File: config.mk
export PLATFORM = ihp-sg13g2
export DESIGN_NAME = vga_apb4_mst_flat
export DESIGN_NICKNAME = d
export VERILOG_FILES = /design/src/rtl/vga_apb4_mst_pkg.sv /design/src/rtl/vga_apb4_mst_if.sv /design/src/rtl/vga_apb4_mst_wdog.sv /design/src/rtl/vga_apb4_mst.sv /design/src/flat_wrapper.sv
export SDC_FILE = /design/constraint.sdc
export NUM_CORES = 1
export LEC_CHECK = 0
export ABC_AREA = 1
export ABC_CLOCK_PERIOD_IN_PS = 3100
export BUFFER_PORTS_ARGS = -buffer_cell sg13g2_buf_4
export CAP_MARGIN = 20
export CORE_ASPECT_RATIO = 1.5
export CORE_MARGIN = 20
export CORE_UTILIZATION = 25
export CTS_BUF_LIST = sg13g2_buf_16
export DETAILED_ROUTE_END_ITERATION = 10
export GPL_TIMING_DRIVEN = 0
export PLACE_DENSITY = 0.56
export SKIP_LAST_GASP = 1
export SLEW_MARGIN = 20
export SYNTH_ARGS = -nofsm -noshare
export SYNTH_HDL_FRONTEND = slang
export SYNTH_SLANG_ARGS = --single-unit
export TNS_END_PERCENT = 10
File: constraint.sdc
create_clock -name pclk -period 3.1 [get_ports pclk]
set_clock_uncertainty 0.15 [all_clocks]
set_input_delay 0.155 -clock pclk [delete_from_list [all_inputs] [get_ports pclk]]
set_output_delay 0.155 -clock pclk [all_outputs]
set_load 0.01 [all_outputs]
File: src/rtl/vga_apb4_mst_pkg.sv
// Shared types for the APB4 initiator: FSM state encoding and the
// request/response records used by the command and completion streams.
package vga_apb4_mst_pkg;

  localparam int APB_PROT_W  = 3;
  localparam int REQ_ADDR_W  = 32;
  localparam int REQ_DATA_W  = 32;
  localparam int REQ_STRB_W  = REQ_DATA_W / 8;

  typedef enum logic [1:0] {
    IDLE   = 2'd0,
    SETUP  = 2'd1,
    ACCESS = 2'd2,
    RESP   = 2'd3
  } apb_mst_state_e;

  typedef struct packed {
    logic                  write;
    logic [REQ_ADDR_W-1:0] addr;
    logic [REQ_DATA_W-1:0] wdata;
    logic [REQ_STRB_W-1:0] strb;
    logic [APB_PROT_W-1:0] prot;
  } apb_req_t;

  typedef struct packed {
    logic [REQ_DATA_W-1:0] rdata;
    logic                  err;
  } apb_rsp_t;

endpackage

File: src/rtl/vga_apb4_mst_if.sv
// Command/response streams plus the APB4 bus of the initiator, bundled so
// the requester, the initiator and the slave side share one connection.
interface vga_apb4_mst_if
  import vga_apb4_mst_pkg::*;
#(
  parameter int ADDR_WIDTH = 32,
  parameter int DATA_WIDTH = 32
);
  localparam int STRB_WIDTH = DATA_WIDTH / 8;

  logic                  req_valid_i;
  logic                  req_ready_o;
  logic                  req_write_i;
  logic [ADDR_WIDTH-1:0] req_addr_i;
  logic [DATA_WIDTH-1:0] req_wdata_i;
  logic [STRB_WIDTH-1:0] req_strb_i;
  logic [APB_PROT_W-1:0] req_prot_i;

  logic                  rsp_valid_o;
  logic                  rsp_ready_i;
  logic [DATA_WIDTH-1:0] rsp_rdata_o;
  logic                  rsp_err_o;

  logic [ADDR_WIDTH-1:0] paddr_o;
  logic [APB_PROT_W-1:0] pprot_o;
  logic                  psel_o;
  logic                  penable_o;
  logic                  pwrite_o;
  logic [DATA_WIDTH-1:0] pwdata_o;
  logic [STRB_WIDTH-1:0] pstrb_o;
  logic                  pready_i;
  logic [DATA_WIDTH-1:0] prdata_i;
  logic                  pslverr_i;

  modport master (
    input  req_valid_i, req_write_i, req_addr_i, req_wdata_i, req_strb_i, req_prot_i,
    output req_ready_o,
    output rsp_valid_o, rsp_rdata_o, rsp_err_o,
    input  rsp_ready_i,
    output paddr_o, pprot_o, psel_o, penable_o, pwrite_o, pwdata_o, pstrb_o,
    input  pready_i, prdata_i, pslverr_i
  );

  modport slave (
    output req_valid_i, req_write_i, req_addr_i, req_wdata_i, req_strb_i, req_prot_i,
    input  req_ready_o,
    input  rsp_valid_o, rsp_rdata_o, rsp_err_o,
    output rsp_ready_i,
    input  paddr_o, pprot_o, psel_o, penable_o, pwrite_o, pwdata_o, pstrb_o,
    output pready_i, prdata_i, pslverr_i
  );

endinterface

File: src/rtl/vga_apb4_mst_wdog.sv
// pready watchdog: counts ACCESS cycles without pready and flags expiry on the
// TIMEOUT_CYC-th one; TIMEOUT_CYC == 0 disables it entirely.
module vga_apb4_mst_wdog #(
  parameter int TIMEOUT_CYC = 256
) (
  input  logic pclk,
  input  logic presetn,
  input  logic clr,
  input  logic run,
  input  logic pready,
  output logic expire
);

  generate
    if (TIMEOUT_CYC == 0) begin : g_off
      logic unused_wdog_inputs;
      assign unused_wdog_inputs = ^{pclk, presetn, clr, run, pready};
      assign expire = 1'b0;
    end else begin : g_on
      localparam int CNT_W = $clog2(TIMEOUT_CYC + 1);
      localparam logic [CNT_W-1:0] CNT_LAST = CNT_W'(TIMEOUT_CYC - 1);
      localparam logic [CNT_W-1:0] CNT_MAX  = CNT_W'(TIMEOUT_CYC);

      logic [CNT_W-1:0] cnt;

      // Saturating so a stuck run can never wrap back into a false expiry.
      always_ff @(posedge pclk) begin
        if (!presetn || clr) begin
          cnt <= '0;
        end else if (run && !pready && (cnt != CNT_MAX)) begin
          cnt <= cnt + CNT_W'(1);
        end
      end

      assign expire = run && !pready && (cnt == CNT_LAST);
    end
  endgenerate

endmodule

File: src/rtl/vga_apb4_mst.sv
// APB4 initiator: one valid/ready command becomes one APB transfer, whose
// completion (or watchdog timeout) is returned on the response stream.
module vga_apb4_mst
  import vga_apb4_mst_pkg::*;
#(
  parameter int ADDR_WIDTH  = 32,
  parameter int DATA_WIDTH  = 32,
  parameter int TIMEOUT_CYC = 256
) (
  input  logic          pclk,
  input  logic          presetn,
  vga_apb4_mst_if.master bus
);

  localparam int STRB_W = DATA_WIDTH / 8;

  typedef struct packed {
    logic                  write;
    logic [ADDR_WIDTH-1:0] addr;
    logic [DATA_WIDTH-1:0] wdata;
    logic [STRB_W-1:0]     strb;
    logic [APB_PROT_W-1:0] prot;
  } req_t;

  apb_mst_state_e        state;
  req_t                  req_q;
  logic                  req_ready_q;
  logic                  psel_q;
  logic                  penable_q;
  logic                  rsp_valid_q;
  logic                  rsp_err_q;
  logic [DATA_WIDTH-1:0] rsp_rdata_q;
  logic                  wd_expire;

  vga_apb4_mst_wdog #(
    .TIMEOUT_CYC (TIMEOUT_CYC)
  ) u_wdog (
    .pclk    (pclk),
    .presetn (presetn),
    .clr     (state == SETUP),
    .run     (state == ACCESS),
    .pready  (bus.pready_i),
    .expire  (wd_expire)
  );

  always_ff @(posedge pclk) begin
    if (!presetn) begin
      state       <= IDLE;
      req_ready_q <= 1'b1;
      psel_q      <= 1'b0;
      penable_q   <= 1'b0;
      rsp_valid_q <= 1'b0;
      rsp_err_q   <= 1'b0;
      rsp_rdata_q <= '0;
      req_q       <= '0;
    end else begin
      case (state)
        IDLE: begin
          if (bus.req_valid_i) begin
            req_q.write <= bus.req_write_i;
            req_q.addr  <= bus.req_addr_i;
            req_q.wdata <= bus.req_wdata_i;
            // Reads carry no byte lanes on APB4.
            req_q.strb  <= bus.req_write_i ? bus.req_strb_i : '0;
            req_q.prot  <= bus.req_prot_i;
            req_ready_q <= 1'b0;
            psel_q      <= 1'b1;
            state       <= SETUP;
          end
        end
        SETUP: begin
          penable_q <= 1'b1;
          state     <= ACCESS;
        end
        ACCESS: begin
          // pready on the expiry cycle is a genuine completion, so it wins.
          if (bus.pready_i || wd_expire) begin
            psel_q      <= 1'b0;
            penable_q   <= 1'b0;
            rsp_valid_q <= 1'b1;
            rsp_err_q   <= bus.pready_i ? bus.pslverr_i : 1'b1;
            rsp_rdata_q <= (bus.pready_i && !req_q.write) ? bus.prdata_i : '0;
            state       <= RESP;
          end
        end
        RESP: begin
          if (bus.rsp_ready_i) begin
            rsp_valid_q <= 1'b0;
            req_ready_q <= 1'b1;
            state       <= IDLE;
          end
        end
        default: state <= IDLE;
      endcase
    end
  end

  assign bus.req_ready_o = req_ready_q;
  assign bus.rsp_valid_o = rsp_valid_q;
  assign bus.rsp_rdata_o = rsp_rdata_q;
  assign bus.rsp_err_o   = rsp_err_q;
  assign bus.paddr_o     = req_q.addr;
  assign bus.pprot_o     = req_q.prot;
  assign bus.psel_o      = psel_q;
  assign bus.penable_o   = penable_q;
  assign bus.pwrite_o    = req_q.write;
  assign bus.pwdata_o    = req_q.wdata;
  assign bus.pstrb_o     = req_q.strb;

endmodule
File: src/flat_wrapper.sv
// flat-port wrapper written by rule: the top's interface ports become plain ports
module vga_apb4_mst_flat import vga_apb4_mst_pkg::*;
#(
  parameter int ADDR_WIDTH  = 32,
  parameter int DATA_WIDTH  = 32,
  parameter int TIMEOUT_CYC = 256
)
  (pclk, presetn, bus_req_valid_i, bus_req_write_i, bus_req_addr_i, bus_req_wdata_i, bus_req_strb_i, bus_req_prot_i, bus_req_ready_o, bus_rsp_valid_o, bus_rsp_rdata_o, bus_rsp_err_o, bus_rsp_ready_i, bus_paddr_o, bus_pprot_o, bus_psel_o, bus_penable_o, bus_pwrite_o, bus_pwdata_o, bus_pstrb_o, bus_pready_i, bus_prdata_i, bus_pslverr_i);
  vga_apb4_mst_if #(.ADDR_WIDTH(ADDR_WIDTH), .DATA_WIDTH(DATA_WIDTH)) bus_i ();
  input  logic pclk;
  input  logic presetn;
  input wire logic [$bits(bus_i.req_valid_i)-1:0] bus_req_valid_i;
  input wire logic [$bits(bus_i.req_write_i)-1:0] bus_req_write_i;
  input wire logic [$bits(bus_i.req_addr_i)-1:0] bus_req_addr_i;
  input wire logic [$bits(bus_i.req_wdata_i)-1:0] bus_req_wdata_i;
  input wire logic [$bits(bus_i.req_strb_i)-1:0] bus_req_strb_i;
  input wire logic [$bits(bus_i.req_prot_i)-1:0] bus_req_prot_i;
  output wire logic [$bits(bus_i.req_ready_o)-1:0] bus_req_ready_o;
  output wire logic [$bits(bus_i.rsp_valid_o)-1:0] bus_rsp_valid_o;
  output wire logic [$bits(bus_i.rsp_rdata_o)-1:0] bus_rsp_rdata_o;
  output wire logic [$bits(bus_i.rsp_err_o)-1:0] bus_rsp_err_o;
  input wire logic [$bits(bus_i.rsp_ready_i)-1:0] bus_rsp_ready_i;
  output wire logic [$bits(bus_i.paddr_o)-1:0] bus_paddr_o;
  output wire logic [$bits(bus_i.pprot_o)-1:0] bus_pprot_o;
  output wire logic [$bits(bus_i.psel_o)-1:0] bus_psel_o;
  output wire logic [$bits(bus_i.penable_o)-1:0] bus_penable_o;
  output wire logic [$bits(bus_i.pwrite_o)-1:0] bus_pwrite_o;
  output wire logic [$bits(bus_i.pwdata_o)-1:0] bus_pwdata_o;
  output wire logic [$bits(bus_i.pstrb_o)-1:0] bus_pstrb_o;
  input wire logic [$bits(bus_i.pready_i)-1:0] bus_pready_i;
  input wire logic [$bits(bus_i.prdata_i)-1:0] bus_prdata_i;
  input wire logic [$bits(bus_i.pslverr_i)-1:0] bus_pslverr_i;
  assign bus_i.req_valid_i = bus_req_valid_i;
  assign bus_i.req_write_i = bus_req_write_i;
  assign bus_i.req_addr_i = bus_req_addr_i;
  assign bus_i.req_wdata_i = bus_req_wdata_i;
  assign bus_i.req_strb_i = bus_req_strb_i;
  assign bus_i.req_prot_i = bus_req_prot_i;
  assign bus_req_ready_o = bus_i.req_ready_o;
  assign bus_rsp_valid_o = bus_i.rsp_valid_o;
  assign bus_rsp_rdata_o = bus_i.rsp_rdata_o;
  assign bus_rsp_err_o = bus_i.rsp_err_o;
  assign bus_i.rsp_ready_i = bus_rsp_ready_i;
  assign bus_paddr_o = bus_i.paddr_o;
  assign bus_pprot_o = bus_i.pprot_o;
  assign bus_psel_o = bus_i.psel_o;
  assign bus_penable_o = bus_i.penable_o;
  assign bus_pwrite_o = bus_i.pwrite_o;
  assign bus_pwdata_o = bus_i.pwdata_o;
  assign bus_pstrb_o = bus_i.pstrb_o;
  assign bus_i.pready_i = bus_pready_i;
  assign bus_i.prdata_i = bus_prdata_i;
  assign bus_i.pslverr_i = bus_pslverr_i;
  vga_apb4_mst #(.ADDR_WIDTH(ADDR_WIDTH), .DATA_WIDTH(DATA_WIDTH), .TIMEOUT_CYC(TIMEOUT_CYC)) u_core (.pclk(pclk), .presetn(presetn), .bus(bus_i));
endmodule
File: ihp-sg13g2_excerpts/config.mk
# From ihp-sg13g2/config.mk (excerpt)
# The design's config.mk overrides what is set with ?=.
export DONT_USE_CELLS += \
sg13g2_lgcp_1 \
sg13g2_sighold \
sg13g2_slgcp_1 \
sg13g2_dfrbp_2
export MIN_ROUTING_LAYER    ?= Metal2
export MAX_ROUTING_LAYER    ?= Metal5
File: ihp-sg13g2_excerpts/tech.lef
# From ihp-sg13g2/lef/sg13g2_tech.lef (excerpt)
LAYER Metal1
  TYPE ROUTING ;
  DIRECTION HORIZONTAL ;
  PITCH 0.42 ;
  WIDTH 0.16 ;
END Metal1
LAYER Metal2
  TYPE ROUTING ;
  DIRECTION VERTICAL ;
  PITCH 0.48 ;
  WIDTH 0.20 ;
END Metal2
LAYER Metal3
  TYPE ROUTING ;
  DIRECTION HORIZONTAL ;
  PITCH 0.42 ;
  WIDTH 0.20 ;
END Metal3
LAYER Metal4
  TYPE ROUTING ;
  DIRECTION VERTICAL ;
  PITCH 0.48 ;
  WIDTH 0.20 ;
END Metal4
LAYER Metal5
  TYPE ROUTING ;
  DIRECTION HORIZONTAL ;
  PITCH 0.42 ;
  WIDTH 0.20 ;
END Metal5
# From ihp-sg13g2/lef/sg13g2_stdcell.lef (excerpt)
SITE CoreSite
  CLASS CORE ;
  SIZE 0.48 BY 3.78 ;
END CoreSite
File: ihp-sg13g2_excerpts/setRC.tcl
# From ihp-sg13g2/setRC.tcl (excerpt)
# kohm/um and pF/um, for estimates until the routed wires are extracted.
set_layer_rc -layer Metal2 -resistance 2.53519E-03 -capacitance 1.69121E-04
set_layer_rc -layer Metal3 -resistance 1.54329E-03 -capacitance 1.82832E-04
set_layer_rc -layer Metal4 -resistance 6.31424E-04 -capacitance 1.66454E-04
set_layer_rc -layer Metal5 -resistance 6.84051E-04 -capacitance 8.57431E-05
set_wire_rc -signal -resistance 2.07259E-03 -capacitance 1.73072E-04
set_wire_rc -clock -resistance 2.48603E-03 -capacitance 1.44812E-04
File: ihp-sg13g2_excerpts/cells.lib
/* Parts of the Liberty data used for synthesis and timing (excerpt, values as in the source). It
   holds, for a selection of cell families, the type with the most instances after synthesis (run
   1). Some cells of the worst setup path after layout (run 1) are included. Delay tables are given
   for some arcs of that path. Further tables are examples, with their first few index points only.
   Everything else is left out. */
/* ihp-sg13g2/lib/sg13g2_stdcell_typ_1p20V_25C.lib */
library (sg13g2_stdcell_typ_1p20V_25C) {
  delay_model : table_lookup;
  capacitive_load_unit (1,pf);
  leakage_power_unit : "1pW";
  time_unit : "1ns";
  voltage_unit : "1V";
  nom_temperature : 25;
  nom_voltage : 1.2;
  operating_conditions (sg13g2_stdcell_typ_1p20V_25C) {
    process : 1;
    temperature : 25;
    voltage : 1.2;
  }
  lu_table_template (TIMING_DELAY_7x7ds1) {
    variable_1 : input_net_transition;
    variable_2 : total_output_net_capacitance;
  }
  power_lut_template (passive_POWER_7x1ds1) {
    variable_1 : input_transition_time;
  }
  cell (sg13g2_a21oi_1) {
    area : 9.072;
    cell_leakage_power : 114.477;
    pin (Y) {
      direction : "output";
      function : "!((A1*A2)+B1)";
      max_capacitance : 0.3;
    }
    pin (A1) {
      direction : "input";
      capacitance : 0.00301392;
      rise_capacitance : 0.00298592;
      fall_capacitance : 0.00304192;
    }
    pin (A2) {
      direction : "input";
      capacitance : 0.00304949;
      rise_capacitance : 0.00309582;
      fall_capacitance : 0.00300316;
    }
    pin (B1) {
      direction : "input";
      capacitance : 0.00287829;
      rise_capacitance : 0.0029488;
      fall_capacitance : 0.00280779;
    }
  }
  cell (sg13g2_buf_1) {
    area : 7.2576;
    pin (X) {
      direction : "output";
      function : "A";
      max_capacitance : 0.3;
      timing () {
        related_pin : "A";
        timing_sense : positive_unate;
        timing_type : combinational;
        cell_fall (TIMING_DELAY_7x7ds1) {
          index_1 ("0.0186, 0.0966, 0.174, 0.3294, 0.6408, 1.263, 2.5074");
          index_2 ("0.001, 0.0234, 0.039, 0.0648, 0.108, 0.18, 0.3");
          values ( \
            "0.0526983, 0.107891, 0.142774, 0.200168, 0.296146, 0.455843, 0.722237", \
            "0.0854813, 0.142136, 0.177085, 0.234525, 0.330515, 0.491617, 0.756459", \
            "0.105421, 0.163464, 0.198522, 0.256115, 0.352066, 0.511884, 0.778005", \
            "0.132725, 0.194589, 0.229552, 0.287209, 0.383192, 0.54323, 0.809102", \
            "0.16867, 0.237272, 0.27227, 0.32979, 0.425438, 0.585066, 0.851331", \
            "0.212305, 0.292907, 0.329177, 0.387075, 0.482603, 0.641712, 0.908017", \
            "0.262584, 0.362418, 0.402889, 0.463657, 0.559591, 0.719389, 0.985341" \
          );
        }
      }
    }
    pin (A) {
      direction : "input";
      capacitance : 0.00226339;
      rise_capacitance : 0.00229273;
      fall_capacitance : 0.00223405;
    }
  }
  cell (sg13g2_dfrbpq_1) {
    area : 48.9888;
    cell_leakage_power : 510.516;
    pin (Q) {
      direction : "output";
      function : "IQ";
      max_capacitance : 0.3;
    }
    pin (CLK) {
      direction : "input";
      capacitance : 0.00276968;
      rise_capacitance : 0.00296935;
      fall_capacitance : 0.00253673;
      internal_power () {
        rise_power (passive_POWER_7x1ds1) {
          index_1 ("0.0186, 0.0966, 0.174");
          values ( \
            "0.0110468, 0.0106605, 0.0106869" \
          );
        }
      }
    }
    pin (D) {
      direction : "input";
      capacitance : 0.00141962;
      rise_capacitance : 0.00140953;
      fall_capacitance : 0.00142972;
    }
    pin (RESET_B) {
      direction : "input";
      capacitance : 0.00508666;
      rise_capacitance : 0.00509659;
      fall_capacitance : 0.00507838;
    }
    ff (IQ,IQN) {
      clear : "RESET_B'";
      clocked_on : "CLK";
      next_state : "D";
    }
  }
  cell (sg13g2_inv_1) {
    area : 5.4432;
    cell_leakage_power : 63.0032;
    pin (Y) {
      direction : "output";
      function : "!(A)";
      max_capacitance : 0.3;
    }
    pin (A) {
      direction : "input";
      capacitance : 0.00286745;
      rise_capacitance : 0.0029192;
      fall_capacitance : 0.00281571;
    }
  }
  cell (sg13g2_inv_16) {
    area : 34.4736;
    pin (Y) {
      direction : "output";
      function : "!(A)";
      max_capacitance : 4.8;
      timing () {
        related_pin : "A";
        timing_sense : negative_unate;
        timing_type : combinational;
        cell_rise (TIMING_DELAY_7x7ds1) {
          index_1 ("0.0186, 0.0966, 0.174, 0.3294, 0.6408, 1.263, 2.5074");
          index_2 ("0.001, 0.3744, 0.624, 1.0368, 1.728, 2.88, 4.8");
          values ( \
            "0.0190126, 0.0883984, 0.131994, 0.203994, 0.324217, 0.524929, 0.858989", \
            "0.0333817, 0.130561, 0.175759, 0.248079, 0.368446, 0.569768, 0.903406", \
            "0.0403469, 0.16409, 0.214698, 0.289905, 0.410885, 0.611486, 0.945659", \
            "0.0485546, 0.216138, 0.279774, 0.367228, 0.496244, 0.699463, 1.03379", \
            "0.0576969, 0.291625, 0.377329, 0.491319, 0.646516, 0.869157, 1.21187", \
            "0.0661356, 0.3888, 0.512028, 0.666893, 0.8744, 1.14959, 1.53698", \
            "0.0705707, 0.51011, 0.684575, 0.908584, 1.19552, 1.56865, 2.06424" \
          );
        }
      }
    }
    pin (A) {
      direction : "input";
      capacitance : 0.0435406;
      rise_capacitance : 0.0443145;
      fall_capacitance : 0.0427666;
    }
  }
  cell (sg13g2_nand2_2) {
    area : 10.8864;
    pin (Y) {
      direction : "output";
      function : "!(A*B)";
      max_capacitance : 0.6;
      timing () {
        related_pin : "A";
        timing_sense : negative_unate;
        timing_type : combinational;
        cell_rise (TIMING_DELAY_7x7ds1) {
          index_1 ("0.0186, 0.0966, 0.174, 0.3294, 0.6408, 1.263, 2.5074");
          index_2 ("0.001, 0.0468, 0.078, 0.1296, 0.216, 0.36, 0.6");
          values ( \
            "0.0204448, 0.0866931, 0.130066, 0.201709, 0.321519, 0.521535, 0.854174", \
            "0.0389719, 0.129352, 0.17423, 0.246253, 0.366263, 0.566894, 0.898911", \
            "0.0479238, 0.162963, 0.213153, 0.287989, 0.408361, 0.608127, 0.94122", \
            "0.0586559, 0.215349, 0.278572, 0.365618, 0.493871, 0.696396, 1.0294", \
            "0.0700427, 0.290943, 0.376267, 0.490198, 0.644725, 0.866484, 1.20814", \
            "0.0791267, 0.387389, 0.510154, 0.665455, 0.870482, 1.14542, 1.53377", \
            "0.0791996, 0.503868, 0.678895, 0.90381, 1.19155, 1.56492, 2.05927" \
          );
        }
      }
    }
    pin (A) {
      direction : "input";
      capacitance : 0.00559162;
      rise_capacitance : 0.00568422;
      fall_capacitance : 0.00549903;
    }
    pin (B) {
      direction : "input";
      capacitance : 0.00571313;
      rise_capacitance : 0.00595231;
      fall_capacitance : 0.00547395;
    }
  }
  cell (sg13g2_nor2_1) {
    area : 7.2576;
    cell_leakage_power : 82.9235;
    pin (Y) {
      direction : "output";
      function : "!(A+B)";
      max_capacitance : 0.3;
    }
    pin (A) {
      direction : "input";
      capacitance : 0.00304068;
      rise_capacitance : 0.00301218;
      fall_capacitance : 0.00306918;
    }
    pin (B) {
      direction : "input";
      capacitance : 0.00291906;
      rise_capacitance : 0.00299277;
      fall_capacitance : 0.00284534;
    }
  }
  cell (sg13g2_o21ai_1) {
    area : 9.072;
    cell_leakage_power : 126.64;
    pin (Y) {
      direction : "output";
      function : "!((A1+A2)*B1)";
      max_capacitance : 0.3;
    }
    pin (A1) {
      direction : "input";
      capacitance : 0.00337155;
      rise_capacitance : 0.00346418;
      fall_capacitance : 0.00327892;
    }
    pin (A2) {
      direction : "input";
      capacitance : 0.0033406;
      rise_capacitance : 0.00352754;
      fall_capacitance : 0.00315366;
    }
    pin (B1) {
      direction : "input";
      capacitance : 0.00320963;
      rise_capacitance : 0.00329962;
      fall_capacitance : 0.00311964;
    }
  }
}
-- Yosys cells after proc, flatten, opt, wreduce, memory -nomap -nowiden
Index checks and enable logic that the tools add are counted.
- reductions and logical operators: 21
- equal/unequal tests: 8
- add/sub/neg operators: 1
- muxes and demuxes: 17
- operator list (operator ; count):
    32-bit two-way mux ; 1
    3-bit AND reduction ; 4
    9-bit by 1-bit adder with 9-bit output (second input constant) ; 1
    9-bit by 8-bit equality test with 1-bit output (second input constant) ; 1
    9-bit != test (second input constant) ; 1
    1-bit one-hot mux with 2 select lines ; 4
    2-bit one-hot mux with 4 select lines ; 1
    2-bit nonzero test ; 4
    1-bit two-way mux ; 7
    2-bit two-way mux ; 3
    2-bit AND reduction ; 3
    2-bit equality test (second input constant) ; 2
    1-bit logical AND ; 4
    4-bit two-way mux ; 1
    2-bit != test (second input constant) ; 2
    1-bit zero test ; 3
    2-bit by 1-bit equality test with 1-bit output (second input constant) ; 1
    2-bit zero test ; 1
    1-bit logical OR ; 2
    2-bit by 1-bit != test with 1-bit output (second input constant) ; 1
- logic and storage cells: 60
- register bits after elaboration: 120
- bits of input ports: 110

-- Longest topological paths before layout
Gate-level depths: netlist (run 1).
- depth in word-level cells: 6
- mapped depth: 11
- mapped depth without buffers: 9

-- Cells and area by module
From an unflattened synthesis (run 1), not the netlist that was laid out.
- cell total of the unflattened synthesis: 639
- area, all modules: 10447.3 µm²
- by module, submodules not included (module ; cells an instance ; instances ; sequential area each (µm²) ; area each (µm²)):
    vga_apb4_mst ; 570 ; 1 ; 5437.8 ; 9518.3
    vga_apb4_mst_wdog ; 69 ; 1 ; 440.9 ; 929.0

-- Worst setup path before layout (run 1)
OpenSTA, ideal clock, no wires.
- path kind: reg-to-reg
- start: reg u_core.u_wdog.g_on.cnt[0]
- end: reg u_core.rsp_rdata_q[10] (netlist: u_core.bus.rsp_rdata_o[10])
- arrival: 843 ps
- stages on the path, launching flop included: 10
- setup slack: 1978 ps
- period minus slack after synthesis: 1122 ps
- cell sequence: dfrbpq_1 -> nand2_2 -> nor3_2 -> nand2_2 -> nand2_2 -> nand2_2 -> buf_8 -> buf_8 -> nor2_1 -> nor3_2
- word-level cells in the longest chain between the ends: 4
- ends and longest elaborated chain (what ; RTL line ; text):
    start: declaration ; vga_apb4_mst_wdog.sv:24 ; logic [CNT_W-1:0] cnt;
    start signal: assignment ; vga_apb4_mst_wdog.sv:31 ; cnt <= cnt + CNT_W'(1);
    9-bit by 8-bit equality test with 1-bit output ; vga_apb4_mst_wdog.sv:35 ; assign expire = run && !pready && (cnt == CNT_LAST);
    1-bit logical AND ; vga_apb4_mst_wdog.sv:35 ;
    1-bit logical OR ; vga_apb4_mst.sv:77 ; if (bus.pready_i || wd_expire) begin
    2-bit AND reduction (no source line) ; -- ;
    end signal: assignment ; vga_apb4_mst.sv:82 ; rsp_rdata_q <= (bus.pready_i && !req_q.write) ? bus.prdata_i : '0;
    end: declaration ; vga_apb4_mst.sv:32 ; logic [DATA_WIDTH-1:0] rsp_rdata_q;
No other way between the ends.
A chain may end at the register's enable or synchronous reset.

-- Worst setup path after layout (run 1)
- start: reg u_core.u_wdog.g_on.cnt[0]
- end: reg u_core.rsp_rdata_q[25] (netlist: u_core.bus.rsp_rdata_o[25])
The elaborated chain is that of the path after synthesis.

-- Use of the excerpt's cells after synthesis (run 1)
- cells by type (cell type ; count ; area of all instances (µm²)):
    dfrbpq_1 ; 120 ; 5878.7
    inv_1 ; 87 ; 473.6
    nor2_1 ; 80 ; 580.6
    a21oi_1 ; 75 ; 680.4
    o21ai_1 ; 71 ; 644.1
    buf_1 ; 25 ; 181.4
    nand2_2 ; 5 ; 54.4
    inv_16 ; 1 ; 34.5
    types not in the excerpt (19) ; 130 ; 1436.9
    all cells ; 594 ; 9964.5

-- Worst setup path after layout (run 1), arc by arc
Extracted parasitics: loads include the wires, and delays are computed at the effective capacitance, not at the whole load.
- path kind: reg-to-reg
- clock arrival at the launching flip-flop: 0.2811 ns
- arc by arc (cell type ; arc ; edge in and out ; wire delay to the input (ns) ; input transition (ns) ; output load (pF) ; cell delay (ns)):
    dfrbpq_1 ; CLK -> Q ; rise -> rise ; 0.0000 ; 0.0197 ; 0.0136 ; 0.1936
    nand2_2 ; A -> Y ; rise -> fall ; 0.0001 ; 0.0640 ; 0.0223 ; 0.0922
    nor3_2 ; C -> Y ; fall -> rise ; 0.0002 ; 0.0816 ; 0.0183 ; 0.1453
    nand2_2 ; B -> Y ; rise -> fall ; 0.0002 ; 0.1502 ; 0.0130 ; 0.0995
    nand2_2 ; A -> Y ; fall -> rise ; 0.0002 ; 0.0649 ; 0.0066 ; 0.0413
    nand2_2 ; A -> Y ; rise -> fall ; 0.0001 ; 0.0320 ; 0.0092 ; 0.0499
    buf_8 ; A -> X ; fall -> fall ; 0.0000 ; 0.0436 ; 0.0081 ; 0.0775
    buf_1 ; A -> X ; fall -> fall ; 0.0001 ; 0.0196 ; 0.0877 ; 0.2497
    inv_16 ; A -> Y ; fall -> rise ; 0.0025 ; 0.2738 ; 0.0724 ; 0.0743
    buf_16 ; A -> X ; rise -> rise ; 0.0013 ; 0.0626 ; 0.0178 ; 0.0805
    buf_1 ; A -> X ; rise -> rise ; 0.0001 ; 0.0205 ; 0.0444 ; 0.1739
    nor2_1 ; B -> Y ; rise -> fall ; 0.0019 ; 0.1860 ; 0.0044 ; 0.0712
    nor3_1 ; C -> Y ; fall -> rise ; 0.0000 ; 0.0493 ; 0.0033 ; 0.0855
- arrival: 1.7221 ns
- required time: 3.1010 ns
- setup slack: 1.3790 ns

==> run metrics, run 1 <==
maximum fanout along the worst path=8; number of well taps=0; Worst Path Buf+Inv=5; Min-Delay Path Depth=4; Root Driver=buf_16; arrival time worst endpoint=1.72 ns; unrepaired setup endpoints after global routing=false; fin crit share=55.5%; setup violators final=0; leakage=1470 nW; CP endpoint kind=flop; Clock Latency Late Sink=0.29 ns; Final Hold Fails=0; core area=38800 sq um; Worst Max-Slew Pin Slew=about 0.37 ns; DR WL Metal4=563 um; CP top delay family=buffers and inverters; Die Width=203 um; remaining global-route overflow=0; Power, Total=0.00610 W; number of fillers in the final layout=2239; startpoint types=flop; htree depth=5; CP max-delay cell=buf_1; CTS clock-pin slew for the worst setup and hold paths=~0.020 ns; Starting Density=about a quarter; vias per cell=4.74; outcome=complete, but fails checks; clk buf depth=3; global-route wire length before repair=41500 um; 1st-pass router iterations=4; Max-Cap Viols=0; post-DP HPWL=21800 um; worst-path cell chain=nand2_2, nor3_2, nand2_2, nand2_2, nand2_2, buf_8, buf_1, inv_16, buf_16, buf_1, nor2_1, nor3_1; Routed Antenna Nets=0; multi-input logic area=3090 sq um; Final nets=1234; Power Dens Cells=334 nW/um^2; Mapped Area=9960 sq um; reg2reg path depth=12; min Tclk post-route=1.72 ns; most frequent CP cell=nand2_2; VDD IR max=5630 uV; wl on Metal2=16200 um; Critical Path RT=3.10 ns; share of cells above drive strength 1=a little over a quarter; CP peak stage delay=0.25 ns; Ys Warns=1; hold crit path type=input port to flop; setup tns final=0 ns; Die H=285 um; post-cts sizing count=0; TritonCTS buffer count=49; sequential area share after synthesis=59.0%; Seq cells post-synth=120; pin count of the biggest net entering global routing=17; Metal3 WL=around 11000 um; area grow syn2layout=83.1%; Slew Viols, Final=0; DRT iter0 DRCs=~210; initial antenna violation count=0; CTS tree=done; drt drc=0; Setup Crit Path Kind=flop to flop; Sequential Area=5880 sq um; Peak Freq=0.581 GHz; TritonCTS Sinks=120; post-synthesis cell count=around 590; violated checks=fanout limit; pins over their fanout limit=1; antenna cell count=0; vias=5357; die area=about 58000 sq um; drt total wl=27900 um; GP Congestion=0.529; row cnt=63; Total Routing Usage GR=~6.5%; I/O pins=219; WL/cell=24.7 um; IO Port Bufs=approximately 220; Mean Syn Cell Area=between 15 and 20 sq um; Crit. path cell count=12; Synth cell types=27; vias in the first global route=between 5000 and 6000; Slew headroom=85.2%
-- worst min-delay path, cell delays in order --
cell,delay [ns]
buf_4,0.06
nor2b_1,0.06
nor2_1,0.09
nor3_1,0.06
-- metal layers --
layer / global-route usage [%] / vias to the layer above / share of wire, %
Metal5: 0 / - / 0
Metal3: 9.51 / 57 / 40
Metal1: - / 2961 / -
Metal2: 17.3 / 2339 / 58
Metal4: 0.191 / 0 / 2.0
-- placed cells by master, fill, tap and decap left out, drive strengths merged --
cell / instances
buf: 342
dfrbpq: 120
tiehi: 120
dlygate4sd3: 106
inv: 97
nor2: 83
a21oi: 76
o21ai: 71
nor3: 41
nor2b: 34
nand2: 24
nand3: 6
a22oi: 4
nand2b: 2
and2: 2
a221oi: 1
xnor2: 1
-- layout make-up --
type | instances | share of cell area (%)
Multi-Input combinational cell | 345 | 17.0
Clock buffer | 49 | 12.2
Buffer | 39 | 2.56
Sequential cell | 120 | 32.2
Inverter | 89 | 2.84
Clock inverter | 8 | 0.239
Tie cell | 120 | 4.77
Timing Repair Buffer | 360 | 28.2
-- synthesized netlist by cell type, drive strengths merged --
library cell | number | area [sq um]
dfrbpq | 120 | 5880
a21oi | 76 | 695
o21ai | 71 | 644
nand2b | 2 | 18.1
inv | 89 | 519
tiehi | 1 | 7.26
nor3 | 41 | 474
a22oi | 4 | 43.4
nand3 | 6 | 54.4
nor2b | 34 | 312
nand2 | 24 | 192
a221oi | 1 | 14.5
buf | 39 | 466
nor2 | 83 | 613
xnor2 | 1 | 14.5
and2 | 2 | 18.1
-- per-stage QoR --
step	hold slack [ns]	instance area [sq um]	utilization (%)	instances	setup WS, ns
after floorplan	0.114	10800	-	713	1.98
after global placement	0.126	14000	36.1	930	1.83
after detailed placement	0.128	14200	36.8	967	1.36
after CTS	0.000921	18200	47.1	1130	1.36
after global routing	0.0265	18200	47.1	1130	1.18
final	0.0245	18200	47.1	1130	1.38
-- path summary, 6_finish.rpt --
path	from	to	slack, ns
max	u_core.u_wdog.g_on.cnt[0]	u_core.bus.rsp_rdata_o[25]	1.38
min	bus_prdata_i[2]	u_core.bus.rsp_rdata_o[2]	0.02
max reg2reg	u_core.u_wdog.g_on.cnt[0]	u_core.bus.rsp_rdata_o[25]	1.38
min reg2reg	u_core.u_wdog.g_on.cnt[3]	u_core.u_wdog.g_on.cnt[3]	0.13
-- timing repair --
| item | 4_1_cts | 5_1_grt |
|---|---|---|
| setup buffers | 0 | 0 |
| hold buffers | 106 | 0 |
| hold endpoints to repair | 105 | 0 |
-- state kept, by name, indices dropped and copies added, names as in the netlist --
register	count
u_core.bus.rsp_err_o	1
u_core.bus.rsp_valid_o	1
u_core.bus.penable_o	1
u_core.bus.req_ready_o	1
u_core.bus.pprot_o	3
u_core.bus.rsp_rdata_o	32
u_core.bus.pstrb_o	4
u_core.u_wdog.g_on.cnt	9
u_core.bus.psel_o	1
u_core.bus.paddr_o	32
u_core.bus.pwrite_o	1
u_core.bus.pwdata_o	32
u_core.state	2
-- cell families (layout without fill, tap and decap cells) --
| kind of cell | Yosys count | after routing | share of synthesized area [%] |
|---|---|---|---|
| buf+inv | 128 | 545 | 9.89 |
| other cells | 1 | 120 | 0.0728 |
| flops | 120 | 120 | 59.0 |
| compound gates | 152 | 152 | 14.0 |
| xor+xnor | 1 | 1 | 0.146 |
| simple gates | 192 | 192 | 16.9 |
-- power by group --
group | switching, W | internal, W
Combinational | 0.000321 | 0.000390
Sequential | 0.0000550 | 0.00231
Clock | 0.000736 | 0.00229
Total | 0.00111 | 0.00499
No activity file was read; power rests on OpenSTA's default activity.
==> inputs of run 2 (changes only) <==
--- a/config.mk
+++ b/config.mk
@@ -6,7 +6,7 @@
 export NUM_CORES = 1
 export LEC_CHECK = 0
 export ABC_AREA = 1
-export ABC_CLOCK_PERIOD_IN_PS = 3100
+export ABC_CLOCK_PERIOD_IN_PS = 1500
 export BUFFER_PORTS_ARGS = -buffer_cell sg13g2_buf_4
 export CAP_MARGIN = 20
 export CORE_ASPECT_RATIO = 1.5
@@ -15,7 +15,7 @@
 export CTS_BUF_LIST = sg13g2_buf_16
 export DETAILED_ROUTE_END_ITERATION = 10
 export GPL_TIMING_DRIVEN = 0
-export PLACE_DENSITY = 0.56
+export PLACE_DENSITY = 0.57
 export SKIP_LAST_GASP = 1
 export SLEW_MARGIN = 20
 export SYNTH_ARGS = -nofsm -noshare
==> constraint.sdc (replaced) <==
create_clock -name pclk -period 1.5 [get_ports pclk]
set_clock_uncertainty 0.15 [all_clocks]
set_input_delay 0.075 -clock pclk [delete_from_list [all_inputs] [get_ports pclk]]
set_output_delay 0.075 -clock pclk [all_outputs]
set_load 0.01 [all_outputs]
==> run 2 against run 1 <==
Effect of this change: the run still ends with fanout limit unresolved; cell area increased by 1.2%; final cell count increased by 0.88%; global-route usage increased by 0.19 points; register-to-register slack got worse by 1.3 ns; critical endpoint is now u_core.bus.rsp_rdata_o[7].
==> run metrics, run 2 (synthesis gave the netlist of run 1 again) <==
fin crit share=97.8% (+42 points); DR WL Metal4=637 um (+13%); Worst Max-Slew Pin Slew=0.265 ns (-0.107 ns); final worst slack=0.0328 ns (-1.35 ns); vias per cell=4.79 (+0.99%); multi-input logic area=3110 sq um (+0.59%); Power Dens Cells=687 nW/um^2 (+110%); Die H=285 um (unchanged); 1st-pass router iterations=4 (unchanged); pin count of the biggest net entering global routing=17 (unchanged); core area=38800 sq um (unchanged); startpoint types=flop; setup violators final=0 (unchanged); Starting Density=25.7% (unchanged); non-filler cells, final=1140 (+0.88%); Critical R2R Launch=u_core.u_wdog.g_on.cnt[0]; CP peak stage delay=0.19 ns (-0.06 ns); Sequential Area=5880 sq um (unchanged); worst hold start=bus_pready_i; worst-path cell chain=nand2_2, nor3_2, nand2_2, nand2_2, nand2_2, buf_8, buf_4, inv_16, buf_16, buf_2, nor2_1, nor3_2; most frequent CP cell=nand2_2; htree depth=5 (unchanged); vias=5458 (+1.9%); hold crit path type=input port to flop; Final Hold Fails=0 (unchanged); Routed Antenna Nets=0 (unchanged); DRT iter0 DRCs=195 (-8.5%); number of fillers in the final layout=2223 (-0.71%); Worst Hold End=u_core.bus.rsp_rdata_o[30]; Slew headroom=89.4% (+4.3 points); number of well taps=0 (unchanged); area grow syn2layout=85.3%; min Tclk post-route=1.47 ns (-0.254 ns); die area=57800 sq um (unchanged); Critical Path RT=1.51 ns (-1.59 ns); Setup Crit Path Kind=flop to flop; wl on Metal2=16800 um (+3.4%); clk buf depth=3 (unchanged); share of cells above drive strength 1=28.2% (+1.2 points); sequential group share of total power=38.5% (-0.2 points); violated checks=fanout limit; Slew Viols, Final=0 (unchanged); Total Routing Usage GR=6.71% (+0.19 points); CTS clock-pin slew for the worst setup and hold paths=0.02 ns (about the same); antenna cell count=0 (unchanged); maximum fanout along the worst path=8 (unchanged); WL/cell=25.0 um (+1.2%); most frequent cells in the layout=222 x buf_4, 120 x dfrbpq_1, 120 x tiehi; post-DP HPWL=21600 um (-0.88%); remaining global-route overflow=0 (unchanged); Peak Freq=0.682 GHz (+17%); placed insts=967 (unchanged); GP Congestion=0.517 (-2.4%); TritonCTS buffer count=49 (unchanged); global-route wire length before repair=42900 um (+3.5%); Min-Delay Path Depth=6 (+2); leakage=1460 nW (-0.70%); drt drc=0 (unchanged); clock share of power=49.6% (about the same); Power, Total=0.0127 W (+110%); TritonCTS Sinks=120 (unchanged); CTS tree=done; sw frac=18.4% (+0.22 points); sw power=0.00234 W (+110%); reg2reg setup slack=0.03 ns (-1.35 ns); reg2reg path depth=12 (unchanged); outcome=complete, but fails checks; initial antenna violation count=0 (unchanged); Comb power frac=11.9% (+0.2 points); IO Port Bufs=217 (unchanged); Clock Latency Late Sink=0.29 ns (about the same); unrepaired setup endpoints after global routing=true; Final nets=1244 (+0.81%); vias in the first global route=5891 (+2.8%); Crit. Startpoint=u_core.u_wdog.g_on.cnt[0]; Max-Cap Viols=0 (unchanged); VDD IR max=12000 uV (+110%); drt total wl=28500 um (+2.1%); Metal3 WL=11100 um (-0.47%); row cnt=63 (unchanged); arrival time worst endpoint=1.47 ns (-0.25 ns); pre-CTS setup slack=-0.253 ns (-1.61 ns); Root Driver=buf_16; Die Width=203 um (unchanged); CP endpoint kind=flop; pins over their fanout limit=1 (unchanged); Cell Int Power=0.0103 W (+110%); RR Endpoint=u_core.bus.rsp_rdata_o[7]; CP max-delay cell=dfrbpq_1; I/O pins=219 (unchanged); most common cell after layout, fill and taps aside=buf_4
## run 2: what timing repair did
item / 4_1_cts / 5_1_grt
hold buffers: 115 / 0
pin swaps: 1 / 0
setup buffers: 1 / 0
cloned: 0 / 0
hold endpoints to repair: 108 / 0
endpoints found under the setup margin: 87 / 89
resized for setup: 9 / 11
## run 2: worst max-delay path: cells and delay by family, from the launching register on
kind	cells	cell delay [ns]
and+or+nand+nor	7	0.56
DFF	1	0.19
buffers and inverters	5	0.44
## run 2: how the worst max path moves through the flow
stage               slack (ns)  cells past startpoint                         end
CTS                      -0.03                     12   u_core.bus.rsp_rdata_o[7]
floorplan                 0.38                      9  u_core.bus.rsp_rdata_o[10]
global route             -0.06                     13   u_core.bus.rsp_rdata_o[2]
detailed placement       -0.25                     12  u_core.bus.rsp_rdata_o[25]
finish                    0.03                     12   u_core.bus.rsp_rdata_o[7]
global placement          0.20                      7     u_core.bus.pwdata_o[30]
## run 2: cell type report
type	instances	area share (%)
sequential	120	31.8
timing repair buffer	370	29.0
multi-input combinational	345	16.9
clock buffer	49	12.0
tie	120	4.72
inverter	89	2.81
buffer	39	2.53
clock inverter	8	0.236
## run 2: layer usage
metal	GRT usage, %	share of wire, %	up-vias
Metal1	-	-	2973
Metal2	18.2	59	2410
Metal3	9.44	39	75
Metal4	0.236	2.2	0
Metal5	0	0	-
## run 2: stage by stage
step	instance area [sq um]	utilization, %	TNS, ns	hold slack, ns
after detailed placement	14200	36.8	-8.15	0.111
after global routing	18500	47.6	-0.554	0.0482
final	18500	47.6	0	0.0313
after CTS	18400	47.5	-0.185	0.0101
after global placement	14000	36.1	0	0.109
after floorplan	10800	-	0	0.0340
## run 2: power groups by stage
stage | combinational, W | sequential [W] | clock (W)
6_report | 0.00151 | 0.00488 | 0.00628
3_5_place_dp | 0.00130 | 0.00491 | 0
5_1_grt | 0.00167 | 0.00491 | 0.00653
4_1_cts | 0.00152 | 0.00488 | 0.00637
2_1_floorplan | 0.000485 | 0.00494 | 0
3_3_place_gp | 0.00125 | 0.00490 | 0
==> inputs of run 3 (changes only) <==
--- a/config.mk
+++ b/config.mk
@@ -11,11 +11,11 @@
 export CAP_MARGIN = 20
 export CORE_ASPECT_RATIO = 1.5
 export CORE_MARGIN = 20
-export CORE_UTILIZATION = 25
+export CORE_UTILIZATION = 46
 export CTS_BUF_LIST = sg13g2_buf_16
 export DETAILED_ROUTE_END_ITERATION = 10
 export GPL_TIMING_DRIVEN = 0
-export PLACE_DENSITY = 0.57
+export PLACE_DENSITY = 0.89
 export SKIP_LAST_GASP = 1
 export SLEW_MARGIN = 20
 export SYNTH_ARGS = -nofsm -noshare
==> run 3 against run 2 <==
Effect of this change: the flow still finishes with violations (fanout limit); register-to-register slack worse by 0.02 ns; die area is 39% lower; wire length is 27% higher; critical path depth stayed put; sequential cell count stayed put; count of clock-buffer cells in the layout stayed put; largest power group unchanged; fmax is 1.1% lower.
==> run metrics, run 3 (synthesis gave the netlist of run 1 again) <==
outcome=complete, but fails checks; violated checks=fanout limit; Max-Cap Viols=0 (unchanged); Critical Path RT=1.50 ns (about the same); I/O pins=219 (unchanged); arrival time worst endpoint=1.48 ns (about the same); VDD IR max=11600 uV (-2.7%); initial antenna violation count=0 (unchanged); Starting Density=47.8% (+22 points); final core occ=88.9% (+41 points); CP endpoint kind=flop; post-DP HPWL=21000 um (-2.9%); setup violators final=0 (unchanged); drt drc=0 (unchanged); Die Width=160 um (-21%); multi-input logic area=3170 sq um (+1.8%); DRT iter0 DRCs=460 (+140%); row cnt=46 (-27%); clk buf depth=3 (unchanged); vias=6411 (+17%); Slew headroom=90.6% (+1.2 points); number of fillers in the final layout=538 (-76%); drt total wl=36100 um (+27%); Worst Max-Slew Pin Slew=0.235 ns (-0.0294 ns); Power Dens Cells=695 nW/um^2 (+1.2%); Sequential Area=5880 sq um (unchanged); IO Port Bufs=217 (unchanged); placed insts=967 (unchanged); startpoint types=flop; Routed Antenna Nets=0 (unchanged); TritonCTS buffer count=49 (unchanged); GP Congestion=0.583 (+13%); CTS clock-pin slew for the worst setup and hold paths=0.02 ns (about the same); min Tclk post-route=1.48 ns (+0.0158 ns); pins over their fanout limit=1 (unchanged); setup tns final=0 ns (unchanged); htree depth=5 (unchanged); non-filler cells, final=1140 (unchanged); Peak Freq=0.674 GHz (-1.1%); CP max-delay cell=dfrbpq_1; remaining global-route overflow=0 (unchanged); share of cells above drive strength 1=29.4% (+1.1 points); unrepaired setup endpoints after global routing=true; Cell Area, Placed=14200 sq um (unchanged); Die H=220 um (-23%); vias in the first global route=6330 (+7.5%); area grow syn2layout=86.1%; CP peak stage delay=0.18 ns (about the same); Final Hold Fails=0 (unchanged); 1st-pass router iterations=5 (+1); CTS tree=done; hold crit path type=input port to flop; Root Driver=buf_16; maximum fanout along the worst path=8 (unchanged); leakage=394 nW (-73%); most frequent cells in the layout=222 x buf_4, 120 x dfrbpq_1, 120 x tiehi; worst-path cell chain=inv_1, nand3_1, nor3_2, nand2_2, nand2_2, nand2_2, buf_8, buf_8, buf_8, buf_2, nor2_1, nor3_2; most common cell after layout, fill and taps aside=buf_4; vias per cell=5.62 (+17%); Slew Viols, Final=0 (unchanged); TritonCTS Sinks=120 (unchanged); Total Routing Usage GR=13.7% (+7.0 points); Final nets=1244 (unchanged); post-route cell area=18500 sq um (+0.45%); WL/cell=31.7 um (+27%); Setup Crit Path Kind=flop to flop; global-route wire length before repair=52200 um (+22%); pin count of the biggest net entering global routing=17 (unchanged); fin crit share=98.9% (+1.1 points); antenna cell count=0 (unchanged); die area=35300 sq um (-39%); Clock Latency Late Sink=0.28 ns (about the same); number of well taps=0 (unchanged); core area=20900 sq um (-46%)
-- run 3: cell types whose count changed in the layout (fill, tap and decap cells not counted), sizes merged --
cell,delta
buf,+1
dlygate4sd3,-1
-- run 3: power by group --
part | internal (W) | switching [W] | total [W]
logic | 0.000843 | 0.000795 | 0.00164
clock network | 0.00474 | 0.00159 | 0.00633
registers | 0.00477 | 0.000143 | 0.00491
total | 0.0103 | 0.00253 | 0.0129
-- run 3: layout make-up --
cell class / count / area share, %
inverter: 89 / 2.81
timing repair buffer: 370 / 29.0
clock inverter: 8 / 0.235
sequential: 120 / 31.7
buffer: 39 / 2.51
multi-input combinational: 345 / 17.1
clock buffer: 49 / 12.0
tie: 120 / 4.70
-- run 3: what timing repair did --
item | CTS | global route
pin swaps | 2 | 3
hold buffers | 114 | 0
resized for setup | 10 | 27
endpoints found under the hold margin | 107 | 0
setup endpoints to repair | 49 | 92
setup buffers | 1 | 1
-- run 3: final timing paths --
path	start	end	slack, ns	cells after the start
setup / recovery	u_core.u_wdog.g_on.cnt[8]	u_core.bus.rsp_rdata_o[4]	0.02	12
hold / removal	bus_pready_i	u_core.u_wdog.g_on.cnt[0]	0.02	6
setup reg to reg	u_core.u_wdog.g_on.cnt[8]	u_core.bus.rsp_rdata_o[4]	0.02	12
hold reg to reg	u_core.u_wdog.g_on.cnt[3]	u_core.u_wdog.g_on.cnt[3]	0.13	2
-- run 3: layer usage --
metal   GRT usage (%)  wire (um)  up-vias
Metal5              0         36        -
Metal4           2.39       3420        7
Metal3           16.4      12600      367
Metal2           39.2      20000     3065
Metal1              -          -     2972
-- run 3: worst max-delay path, delay by kind of cell, from the launching register on --
kind | cells | cell delay, ns
AND/OR/NAND/NOR | 7 | 0.58
buffers and inverters | 5 | 0.44
flip-flops | 1 | 0.18
-- run 3: metrics by stage --
| step | hold WS [ns] | setup WS [ns] | total power [W] |
|---|---|---|---|
| floorplan | 0.0340 | 0.378 | 0.00543 |
| global placement | 0.107 | 0.260 | 0.00611 |
| detailed placement | 0.109 | -0.247 | 0.00620 |
| CTS | 0.00756 | -0.0517 | 0.0127 |
| global route | 0.0334 | -0.0586 | 0.0132 |
| finish | 0.0233 | 0.0169 | 0.0129 |
